File: src/rtl/id_ex_pipe_reg.sv
// ID->EX pipeline register: two-entry skid buffer with registered in_ready and synchronous flush.
// Optional performance counters are enabled by defining ID_EX_PERF_EN.
module id_ex_pipe_reg #(
  parameter int MSG_WIDTH = 185,
  parameter int INST_W    = 32
) (
  input  logic                 clk,
  input  logic                 rst,
  input  logic                 flush,
  input  logic                 in_valid,
  output logic                 in_ready,
  input  logic [MSG_WIDTH-1:0] in_msg,
  output logic                 out_valid,
  input  logic                 out_ready,
  output logic [MSG_WIDTH-1:0] ID_EX_message,
`ifdef ID_EX_PERF_EN
  output logic [31:0]          perf_stall_cnt,
  output logic [31:0]          perf_flush_cnt,
`endif
  output logic [INST_W-1:0]    debug_pc
);

  // Handshake: a beat moves when valid and ready are both high at posedge; valid never waits on ready.
  typedef enum logic [1:0] {
    EMPTY = 2'd0,
    ONE   = 2'd1,
    TWO   = 2'd2
  } state_e;

  state_e               state_q, state_d;
  logic [MSG_WIDTH-1:0] main_q, main_d;
  logic [MSG_WIDTH-1:0] skid_q, skid_d;
  logic                 in_ready_q, in_ready_d;
  logic                 in_fire, out_fire;

  assign out_valid = (state_q != EMPTY);
  assign in_ready  = in_ready_q;
  assign in_fire   = in_valid & in_ready_q;
  assign out_fire  = out_valid & out_ready;

  always_comb begin
    state_d = state_q;
    main_d  = main_q;
    skid_d  = skid_q;
    case (state_q)
      EMPTY: begin
        if (in_fire) begin
          state_d = ONE;
          main_d  = in_msg;
        end
      end
      ONE: begin
        if (in_fire && out_fire) begin
          main_d = in_msg;
        end else if (in_fire) begin
          state_d = TWO;
          skid_d  = in_msg;
        end else if (out_fire) begin
          state_d = EMPTY;
          main_d  = '0;
        end
      end
      TWO: begin
        // in_ready is low here, so only the drain path exists
        if (out_fire) begin
          state_d = ONE;
          main_d  = skid_q;
          skid_d  = '0;
        end
      end
      default: begin
        state_d = EMPTY;
        main_d  = '0;
        skid_d  = '0;
      end
    endcase
    if (flush) begin
      state_d = EMPTY;
      main_d  = '0;
      skid_d  = '0;
    end
    in_ready_d = (state_d != TWO);
  end

  always_ff @(posedge clk or posedge rst) begin
    if (rst) begin
      state_q    <= EMPTY;
      main_q     <= '0;
      skid_q     <= '0;
      in_ready_q <= 1'b1;
    end else begin
      state_q    <= state_d;
      main_q     <= main_d;
      skid_q     <= skid_d;
      in_ready_q <= in_ready_d;
    end
  end

  assign ID_EX_message = main_q & {MSG_WIDTH{out_valid}};
  assign debug_pc      = ID_EX_message[2*INST_W-1:INST_W];

`ifdef ID_EX_PERF_EN
  logic [31:0] stall_cnt_q, stall_cnt_d;
  logic [31:0] flush_cnt_q, flush_cnt_d;

  always_comb begin
    stall_cnt_d = stall_cnt_q;
    flush_cnt_d = flush_cnt_q;
    if (out_valid && !out_ready) stall_cnt_d = stall_cnt_q + 32'd1;
    if (flush && (state_q != EMPTY)) flush_cnt_d = flush_cnt_q + 32'd1;
  end

  always_ff @(posedge clk or posedge rst) begin
    if (rst) begin
      stall_cnt_q <= '0;
      flush_cnt_q <= '0;
    end else begin
      stall_cnt_q <= stall_cnt_d;
      flush_cnt_q <= flush_cnt_d;
    end
  end

  assign perf_stall_cnt = stall_cnt_q;
  assign perf_flush_cnt = flush_cnt_q;
`endif

endmodule
File: config.mk
export PLATFORM = ihp-sg13g2
export DESIGN_NAME = id_ex_pipe_reg
export DESIGN_NICKNAME = d
export VERILOG_FILES = /design/src/rtl/id_ex_pipe_reg.sv
export SDC_FILE = /design/constraint.sdc
export NUM_CORES = 1
export LEC_CHECK = 0
export BUFFER_PORTS_ARGS = -buffer_cell sg13g2_buf_4
export CORE_ASPECT_RATIO = 1.1
export CORE_MARGIN = 20
export CORE_UTILIZATION = 40
export CTS_CLUSTER_SIZE = 5
export DETAILED_ROUTE_END_ITERATION = 8
export PLACE_DENSITY = 0.71
export SLEW_MARGIN = 5
export SYNTH_ARGS = -nofsm -noshare
export SYNTH_HDL_FRONTEND = slang
export SYNTH_SLANG_ARGS = --single-unit
File: constraint.sdc
create_clock -name clk -period 13.7 [get_ports clk]
set_clock_uncertainty 0.2 [all_clocks]
set_input_delay 0.685 -clock clk [delete_from_list [all_inputs] [get_ports clk]]
set_output_delay 0.685 -clock clk [all_outputs]
set_load 0.05 [all_outputs]
---- Word-level counts from Yosys, hierarchy flattened ----
Index checks and enable logic that the tools add are counted.
cells by class
  eq/ne operators ......................... 10
  multiplexer cells ....................... 17
  bitwise logic cells ..................... 3
  reduce and logical (&&, ||, !) cells .... 5
operator list
  operator            number
  $mux 185            8
  $pmux 185 s3        2
  $and 185x185->185   1
  $mux 2              6
  $ne 3x3->1 const B  4
  $ne 4x4->1 const B  2
  $reduce_and 4->1    2
  $pmux 2 s3          1
  $ne 2x2->1 const B  2
  $and 1x1->1         2
  $eq 2x1->1 const B  1
  $eq 2x2->1 const B  1
  $logic_not 2->1     1
  $reduce_bool 2->1   1
  $logic_and 1x1->1   1
word-level totals
  flip-flop bits (word level) ............. 373
  input bits .............................. 190

---- Logic depth before layout (Yosys ltp) ----
Gate-level depths: netlist of run 1.
  depth after elaboration ................. 8
  gate-level depth with buffers ........... 9
  mapped depth without buffers ............ 4

---- Worst setup path before layout of run 1 ----
No wires, ideal clock.
  path kind ............................... register to output
  start point ............................. register state_q[1]
  end point ............................... output debug_pc[10]
  arrival ................................. 1,142 ps
  setup slack ............................. 11,673 ps
  cell stages (with the launch flop) ...... 9
  path buffers ............................ 5
  path through ............................ dfrbpq_1 -> buf_8 -> inv_1 -> nand2_1 -> buf_2 -> buf_4 -> buf_2 -> and2_1 -> buf_1
on the way
  longest elaborated chain between the ends .. 2
ends and longest elaborated chain
  element                 line  text
  from (decl)             30    state_e state_q, state_d;
  from (signal assigned)  92    state_q <= state_d;
  $reduce_bool 2->1       36    assign out_valid = (state_q != EMPTY);
  $and 185x185->185       99    assign ID_EX_message = main_q & {MSG_WIDTH{out_valid}};
  to (decl)               20    output logic [INST_W-1:0] debug_pc
Every way passes these cells.

---- Final worst setup path of run 1 ----
  start point ............................. register state_q[1]
  end point ............................... output ID_EX_message[40]
on the way
  longest elaborated chain between the ends .. 2
ends and longest elaborated chain
  element            line  text
  $reduce_bool 2->1  36
  $and 185x185->185  99
  to (decl)          15    output logic [MSG_WIDTH-1:0] ID_EX_message,
Every way passes these cells.

==> flow_summary_export.csv, run 1 <==
group,metric,value,unit
routing,vias,17390,
layout,fillers,5485,
cts,clk_latency,330,ps
floorplanning,die_height,373.8,um
layout,finalNetCount,3082,
timing,drv_fanout,1,
timing,drv_slew,0,
cts,cts_tree,"built",
yosys,syn_inst,2289,
timing,period_minus_slack,3555,ps
routing,ant_nets,0,
outcome,status,"finished, violations left",
routing,drc_errors,0,
floorplanning,dieArea,128400,um^2
timing,fin_tns_setup,0,ps
global_routing,grt_max_degree,17,
placement,place.gp.congestion,0.5999,
worst_setup_path,crit_top_cell,"buf_1",
floorplanning,initial_core_util,0.4068,
worst_setup_path,crit_type,"reg -> out",
pwr,combPwrFrac,0.114,
hold_path,hold_path.class,"reg -> reg",
routing,finalWirelength,88970,um
timing,timing.final.crit_share,0.2595,
cts,clock_sinks,373,
timing,finalHoldViolCount,0,
placement,port_buffers,408,
floorplanning,core_area,99610,um^2
pwr,power_frac_clock,0.418,
worst_setup_path,slowest_stage,"buf_1",
yosys,ys_warn_count,1,
pwr,cellPowerDensity,68.49,nW/um^2
pwr,p_seq_frac,0.468,
floorplanning,pin_count,409,
timing,grt_setup_unrepaired,"false",
routing,drt_first_pass_iters,7,
worst_setup_path,critPathRequiredTime,12820,ps
hold_path,hold_path_depth,1,
floorplanning,taps,0,
worst_setup_path,crit_chain,"inv_1 -> nand2_1 -> buf_1 -> buf_1 -> buf_1 -> buf_1 -> buf_1 -> buf_1 -> buf_1 -> buf_1 -> and2_1 -> buf_4",
cts,h-tree-depth,4,
cts,cts_buffers,92,
placement,hpwl,71170,um
routing,drtIter0Drc,664,
pwr,leakagePower,3512,nW
layout,drive_above_1_share,0.1771,
pwr,internal-power,2.782,mW
global_routing,grt_overflow,0,
floorplanning,fp.dieW,343.5,um
worst_setup_path,end_kind,"primary output",
layout,syn_to_final_growth,23.45,%
worst_setup_path,cp.arrival,2670,ps
global_routing,grt_usage,0.08937,
yosys,ys_seq_area_frac,0.4509,
layout,num_antenna_cells,0,
yosys,ys_ff_latch,373,
cts,cts_hold_buf,0,
cts,postCtsSetupBuffers,0,
timing,maxSlewHeadroom,0.8637,
worst_setup_path,crit_fanout,8,
pwr,finalPower,3.426,mW
timing,worstMarginPinSlew,341.8,ps
timing,setup_viol,0,
yosys,synth.distinct_cells,24,
pwr,swShare,0.1869,
yosys,netlist_area,40520,um^2
cts,cts-root-buf,"buf_16",
outcome,violations,"fanout limit",
job,drv_cap,0,
worst_setup_path,max_stage_delay,260,ps
yosys,syn_area_per_cell,17.70,um^2
pwr,p_switching,640.2,uW
worst_setup_path,rr_worst_depth,13,
routing,post_drt_wl_per_cell,30.72,um
yosys,synthesis.nets,2479,
cts,cts_buffer_depth,3,
pwr,max-vdd-ir-drop,0.0009869,V
global_routing,grt_pass1_vias,18970,
global_routing,grt_first_pass_wirelength,135200,um
routing,vias_per_cell,6.003,
floorplanning,num_rows,87,
cts,clk_pin_slew,20,ps
timing,fmax,281.3,MHz
worst_setup_path,critPathLaunchType,"flip-flop",
cts,cts_resized,0,
global_routing,antenna_found_initial,0,
## routing by layer
layer   global-route usage  vias up  routed length [um]
Metal1                   -     9079                   -
Metal2              0.1831     8080               39580
Metal3              0.1738      226               48230
Metal4           0.0004307        0                1160
Metal5                   0        -                   0
## path summary, 6_finish.rpt
path | to | slack [ps] | start
setup / recovery | ID_EX_message[40] | 10150 | state_q[1]
min in group asynchronous | main_q[46] | 400 | rst
hold / removal | main_q[123] | 110 | main_q[123]
setup reg to reg | main_q[11] | 11040 | state_q[1]
max in group asynchronous | main_q[128] | 11100 | rst
hold reg to reg | main_q[123] | 110 | main_q[123]
## layout make-up
| cell class | count | area (um^2) | area share |
|---|---|---|---|
| clock buffer | 97 | 4400 | 0.08796 |
| clock inverter | 1 | 7.258 | 0.0001451 |
| inverter | 5 | 27.22 | 0.0005441 |
| multi-input combinational | 1688 | 19040 | 0.3807 |
| sequential | 373 | 18270 | 0.3653 |
| timing repair buffer | 732 | 8274 | 0.1654 |
## power groups by stage
stage	clock network [mW]	registers (mW)	logic, mW
floorplan	0	1.63	0.289
global placement	0	1.61	0.383
detailed placement	0	1.61	0.389
CTS	1.45	1.60	0.391
global route	1.49	1.61	0.418
finish	1.43	1.60	0.390
## flip-flops by register name, indices dropped and copies added (netlist names)
register,cells
state_q,2
main_q,185
in_ready,1
skid_q,185
## critical path: cells and delay by family (launching register included)
| kind | cells | cell delay (ps) |
|---|---|---|
| buffers and inverters | 10 | 1790 |
| flip-flops | 1 | 250 |
| AND/OR/NAND/NOR | 2 | 300 |
## stage by stage
stage / hold WS, ps / worst slack [ps] / instances / util / area, um^2
6_report: 112.0 / 10150 / 2896 / 0.5022 / 50020
5_1_grt: 121.8 / 9855 / 2896 / 0.5022 / 50020
4_1_cts: 115.3 / 10070 / 2896 / 0.5022 / 50020
3_5_place_dp: 108.8 / 10480 / 2798 / 0.4580 / 45620
3_3_place_gp: 108.7 / 10610 / 2798 / 0.4580 / 45620
2_1_floorplan: 97.84 / 6329 / 2289 / - / 40520
## cells by family after synthesis
| kind of cell | after synthesis | share of synthesized area |
|---|---|---|
| mux | 370 | 0.1657 |
| compound gates | 374 | 0.1007 |
| buf+inv | 228 | 0.07912 |
| flops | 373 | 0.4509 |
| xor+xnor | 1 | 0.0003582 |
| simple gates | 943 | 0.2032 |
## cell usage in the layout (no fill, tap or decap)
master / count
a21o_1: 185
a21oi_1: 185
a21oi_2: 2
a22oi_1: 2
and2_1: 370
buf_1: 324
buf_16: 97
buf_4: 408
dfrbpq_1: 373
inv_1: 5
inv_2: 1
mux2_1: 370
nand2_1: 188
nand2b_1: 186
nand2b_2: 2
nor2_1: 4
nor2_2: 1
nor2b_1: 187
nor3_1: 1
nor3_2: 2
nor4_1: 1
or2_1: 1
xnor2_1: 1
## cells in the mapped netlist
cell type / number / share of area
buf_1: 60 / 0.011
nor4_1: 1 / 0.00027
buf_4: 39 / 0.014
nand2_1: 188 / 0.034
nor3_2: 2 / 0.00081
or2_1: 1 / 0.00022
nand2b_2: 2 / 0.00072
nor3_1: 1 / 0.00022
mux2_1: 370 / 0.17
inv_1: 5 / 0.00067
a21oi_1: 185 / 0.041
buf_2: 74 / 0.017
buf_8: 35 / 0.020
a22oi_1: 2 / 0.00054
nor2b_1: 187 / 0.042
a21oi_2: 2 / 0.00072
xnor2_1: 1 / 0.00036
nor2_1: 4 / 0.00072
nand2b_1: 186 / 0.042
nor2_2: 1 / 0.00027
a21o_1: 185 / 0.058
buf_16: 15 / 0.017
and2_1: 370 / 0.083
dfrbpq_1: 373 / 0.45
No activity file was read; power rests on OpenSTA's default activity.
==> inputs of run 2 (changes only) <==
--- a/config.mk
+++ b/config.mk
@@ -11,7 +11,7 @@
 export CORE_UTILIZATION = 40
 export CTS_CLUSTER_SIZE = 5
 export DETAILED_ROUTE_END_ITERATION = 8
-export PLACE_DENSITY = 0.71
+export PLACE_DENSITY = 0.74
 export SLEW_MARGIN = 5
 export SYNTH_ARGS = -nofsm -noshare
 export SYNTH_HDL_FRONTEND = slang
==> constraint.sdc (replaced) <==
create_clock -name clk -period 2.95 [get_ports clk]
set_clock_uncertainty 0.2 [all_clocks]
set_input_delay 0.1475 -clock clk [delete_from_list [all_inputs] [get_ports clk]]
set_output_delay 0.1475 -clock clk [all_outputs]
set_load 0.05 [all_outputs]
==> run 2 against run 1 <==
The flow still finishes with violations (fanout limit). Flip-flop and latch count stayed put. Non-clock buffer count grew 215. Sequential power grew to 4.7 times the previous value. Die area unchanged. Critical path depth is 4 lower. Register-to-register slack worse by 10000 ps. Via count up 6.1%. Clock-buffer cell count stayed put. Combinational power grew to 5.2 times the previous value. Power grew to 4.7 times the previous value. Global-route usage increased by 0.69 points. Largest cell class unchanged. Largest power group unchanged.
==> flow_summary_export.csv, run 2 (synthesis gave the netlist of run 1 again) <==
group,metric,value,unit
outcome,status,"finished, violations left",
outcome,violations,"fanout limit",
cts,cts-root-buf,"buf_16",
worst_setup_path,crit_type,"reg -> out",
worst_setup_path,crit_fanout,8,
global_routing,grt_max_degree,17,
worst_setup_path,r2r_end,"main_q[19]",
worst_setup_path,end_kind,"primary output",
worst_setup_path,r2r_setup_slack,750,ps
layout,final_common_cell,"buf_4",
placement,hpwl,73020,um
cts,clk_pin_slew,20,ps
floorplanning,fp.dieW,343.5,um
global_routing,grt_first_pass_wirelength,145900,um
floorplanning,num_rows,87,
routing,ant_nets,0,
pwr,leakagePower,3413,nW
timing,period_minus_slack,2477,ps
pwr,cellPowerDensity,301.9,nW/um^2
timing,finalHoldViolCount,0,
cts,clock_sinks,373,
timing,fin_tns_setup,0,ps
routing,drtIter0Drc,730,
global_routing,antenna_found_initial,0,
cts,h-tree-depth,4,
routing,vias,18440,
timing,drv_slew,0,
global_routing,grt_pass1_vias,20060,
timing,setup_viol,0,
layout,top_regs,"main_q x185, skid_q x185, state_q x2",
routing,finalWirelength,96060,um
cts,cts_hold_buf,190,
timing,grt_setup_unrepaired,"false",
routing,post_drt_wl_per_cell,30.88,um
routing,drt_first_pass_iters,4,
floorplanning,dieArea,128400,um^2
hold_path,hold_path_depth,1,
timing,timing.final.crit_share,0.8395,
cts,clk_latency,330,ps
timing,maxSlewHeadroom,0.7576,
timing,drv_fanout,1,
floorplanning,taps,0,
floorplanning,core_area,99610,um^2
layout,fin_area,53450,um^2
routing,vias_per_cell,5.927,
global_routing,grt_overflow,0,
floorplanning,initial_core_util,0.4068,
cts,cts_buffer_depth,3,
timing,worstMarginPinSlew,607.7,ps
layout,final_core_util,0.5366,
job,drv_cap,0,
cts,postCtsSetupBuffers,0,
worst_setup_path,rr_worst_depth,11,
layout,final_cell_mix,"buf_4, dfrbpq_1, and2_1, mux2_1, buf_1",
cts,cts_tree,"built",
routing,wl_metal2,47080,um
placement,port_buffers,408,
placement,place.gp.congestion,0.5977,
worst_setup_path,cp.arrival,2130,ps
hold_path,hp-start,"main_q[177]",
cts,cts_resized,0,
pwr,max-vdd-ir-drop,0.005852,V
floorplanning,pin_count,409,
layout,num_antenna_cells,0,
floorplanning,die_height,373.8,um
worst_setup_path,critPathRequiredTime,2600,ps
worst_setup_path,crit-reg2reg-launch,"state_q[1]",
layout,syn_to_final_growth,31.91,%
routing,drc_errors,0,
hold_path,hold_path.class,"reg -> reg",
layout,finalNetCount,3297,
placement,postPlaceCellArea,45940,um^2
timing,fmax,403.8,MHz
global_routing,grt_usage,0.09624,
routing,routed-wl-metal4,1080,um
placement,dp_slack,765.4,ps
layout,drive_above_1_share,0.1739,
routing,wl_metal3,47910,um
worst_setup_path,critPathLaunchType,"flip-flop",
cts,cts_buffers,92,
hold_path,whs_endpoint,"main_q[177]",
pwr,finalPower,16.14,mW
timing,timing.final.ws_setup,473.4,ps
[run 2: cell types whose count changed in the layout (fill, tap and decap cells not counted)]
cell,before,now
dlygate4sd3_1,0,190
buf_1,324,322
inv_1,5,4
buf_8,0,5
inv_4,0,1
buf_4,408,411
buf_2,0,19
[run 2: power by group]
group	internal, mW	switching [mW]	total, mW
combinational	1.01	1.01	2.02
sequential	7.31	0.142	7.45
clock	4.76	1.90	6.66
total	13.1	3.06	16.1
[run 2: worst max-delay path: stages, from the launching register on]
cell and delay [ps]:
dfrbpq_1 230, buf_1 150, inv_1 120, nand2_1 510, buf_8 240, buf_1 140
buf_1 160, and2_1 130, buf_4 110
[run 2: routing by layer]
layer,global-route usage,vias to the layer above,share of wire
Metal1,-,9500,-
Metal2,0.2163,8687,0.49
Metal3,0.1722,252,0.50
Metal4,0.0001988,0,0.011
Metal5,0,-,0
[run 2: worst max path at each step]
stage	start	endpoint	slack, ps	depth (start not counted)
6_report	state_q[1]	ID_EX_message[47]	470	8
5_1_grt	state_q[1]	ID_EX_message[27]	200	8
4_1_cts	state_q[1]	debug_pc[15]	400	8
3_5_place_dp	state_q[1]	main_q[19]	770	11
3_3_place_gp	state_q[1]	ID_EX_message[28]	880	8
2_1_floorplan	rst	in_ready	780	1
[run 2: metrics by stage]
| step | cells | hold WS (ps) |
|---|---|---|
| after floorplan | 2289 | 97.84 |
| after global placement | 2823 | 109.2 |
| after detailed placement | 2823 | 109.0 |
| after CTS | 3111 | 115.0 |
| after global routing | 3111 | 119.4 |
| final | 3111 | 111.8 |
[run 2: area by class of cell]
cell class	count	area, um^2
fillers	5074	46150
multi-input cells	1688	19040
flip-flops and latches	373	18270
repair buffers	947	11700
clock buffers	97	4400
inverters	5	32.66
clock inverters	1	7.258
==> inputs of run 3 (changes only) <==
--- a/config.mk
+++ b/config.mk
@@ -11,7 +11,7 @@
 export CORE_UTILIZATION = 40
 export CTS_CLUSTER_SIZE = 5
 export DETAILED_ROUTE_END_ITERATION = 8
-export PLACE_DENSITY = 0.74
+export PLACE_DENSITY = 0.71
 export SLEW_MARGIN = 5
 export SYNTH_ARGS = -nofsm -noshare
 export SYNTH_HDL_FRONTEND = slang
==> constraint.sdc (replaced) <==
create_clock -name clk -period 2.4 [get_ports clk]
set_clock_uncertainty 0.2 [all_clocks]
set_input_delay 0.12 -clock clk [delete_from_list [all_inputs] [get_ports clk]]
set_output_delay 0.12 -clock clk [all_outputs]
set_load 0.05 [all_outputs]
==> run 3 against run 2 <==
The run still ends with fanout limit unresolved. Die area unchanged. Largest power group unchanged. Wire length fell by 1.4%. Global-route usage decreased by 0.13 points. Non-clock buffer count did not move. Critical path depth stayed put. Cell area hardly changed. First-iteration DRC count shrank 17%. Hold slack gained 1.0 ps. Sequential power increased by 23%.
==> flow_summary_export.csv, run 3 (synthesis gave the netlist of run 1 again) <==
group,metric,value,unit
outcome,status,"finished, violations left",
outcome,violations,"fanout limit",
cts,cts-root-buf,"buf_16",
placement,dp_cells,2823,
routing,wl_metal3,48400,um
global_routing,antenna_found_initial,0,
layout,finalNetCount,3297,
worst_setup_path,crit_type,"reg -> reg",
cts,cts_buffers,92,
floorplanning,dieArea,128400,um^2
routing,vias,18280,
cts,clock_sinks,373,
layout,syn_to_final_growth,31.98,%
global_routing,grt_use_metal4,0,
global_routing,metal2_usage,0.2080,
floorplanning,taps,0,
layout,final_common_cell,"buf_4",
floorplanning,core_area,99610,um^2
worst_setup_path,cp.arrival,2050,ps
job,drv_cap,0,
timing,timing.final.crit_share,0.8502,
timing,setup_viol,0,
placement,place.gp.congestion,0.6032,
pwr,leakagePower,3408,nW
cts,postCtsSetupBuffers,0,
routing,drc_errors,0,
routing,wl_metal2,45360,um
worst_setup_path,crit_fanout,8,
global_routing,grt-busiest-layer,"Metal2",
routing,drt_first_pass_iters,5,
timing,fin_tns_setup,0,ps
timing,finalHoldViolCount,0,
timing,holdWs,112.8,ps
cts,cts_tree,"built",
floorplanning,die_height,373.8,um
timing,period_minus_slack,2041,ps
global_routing,grt_overflow,0,
layout,final_cell_mix,"buf_4, dfrbpq_1, and2_1, mux2_1, buf_1",
floorplanning,num_rows,87,
floorplanning,pin_count,409,
cts,clk_pin_slew,20,ps
timing,grt_setup_unrepaired,"false",
placement,port_buffers,408,
cts,cts_buffer_depth,3,
routing,routed-wl-metal4,952,um
global_routing,grt_max_degree,17,
pwr,max-vdd-ir-drop,0.008241,V
timing,drv_fanout,1,
timing,drv_slew,0,
global_routing,grt_usage,0.09494,
global_routing,grt_util_metal3,0.1743,
layout,fin_cells,3111,
layout,drive_above_1_share,0.1765,
global_routing,grt_pass1_vias,20010,
floorplanning,fp.dieW,343.5,um
pwr,cellPowerDensity,370.4,nW/um^2
timing,worstMarginPinSlew,610.7,ps
routing,vias_per_cell,5.877,
worst_setup_path,critPathRequiredTime,2400,ps
layout,top_regs,"main_q x185, skid_q x185, state_q x2",
routing,drtIter0Drc,609,
placement,hpwl,72470,um
floorplanning,initial_core_util,0.4068,
cts,clk_latency,330,ps
cts,h-tree-depth,4,
worst_setup_path,critPathLaunchType,"flip-flop",
worst_setup_path,end_kind,"flip-flop",
global_routing,grt_first_pass_wirelength,143600,um
timing,maxSlewHeadroom,0.7564,
hold_path,hold_path.class,"reg -> reg",
routing,post_drt_wl_per_cell,30.46,um
layout,num_antenna_cells,0,
layout,final_core_util,0.5369,
pwr,finalPower,19.81,mW
routing,finalWirelength,94750,um
timing,fmax,490.1,MHz
routing,ant_nets,0,
layout,fillers,5086,
[run 3: cell types whose count changed in the layout (fill, tap and decap cells not counted)]
| cell | delta |
|---|---|
| nand2_2 | +1 |
| buf_2 | +5 |
| buf_4 | +2 |
| buf_1 | -7 |
| nand2_1 | -1 |
[run 3: area by class of cell]
class	count	area, um^2	area share
Inverter	5	32.66	0.0006107
Sequential cell	373	18270	0.3417
Multi-Input combinational cell	1688	19050	0.3561
Clock inverter	1	7.258	0.0001357
Timing Repair Buffer	947	11720	0.2191
Clock buffer	97	4400	0.08228
[run 3: path summary, 6_finish.rpt]
path,from,endpoint,slack (ps),cells past startpoint
min,main_q[33],main_q[33],110,1
max reg2reg,state_q[1],main_q[127],360,8
max,state_q[1],main_q[127],360,8
min in group asynchronous,rst,skid_q[5],370,4
min reg2reg,main_q[33],main_q[33],110,1
max in group asynchronous,rst,main_q[126],910,7
[run 3: timing repair]
action / in CTS / in global routing
hold buffers: 190 / 0
resized for setup: 0 / 1
endpoints found under the setup margin: 0 / 60
hold endpoints to repair: 376 / 0
[run 3: worst max-delay path: stages, from the launching register on]
cell      delay, ps
dfrbpq_1        210
buf_1           230
a21oi_2         110
a21oi_2         290
buf_8           170
buf_2            80
buf_1           160
buf_1           250
mux2_1          210
[run 3: metal layers]
layer | part of all wire | vias to the layer above
Metal1 | - | 9500
Metal2 | 0.48 | 8602
Metal3 | 0.51 | 179
Metal4 | 0.010 | 2
Metal5 | 0.00025 | -
[run 3: power breakdown]
part	internal, mW	switching [mW]
sequential	8.98	0.165
clock	5.85	2.33
combinational	1.24	1.24
total	16.1	3.73
[run 3: per-stage QoR]
step           worst slack (ps)  area (um^2)
6_report                  359.5        53480
5_1_grt                   147.0        53480
4_1_cts                   12.85        53470
3_5_place_dp              345.3        45960
3_3_place_gp              442.0        45960
2_1_floorplan             257.9        40530
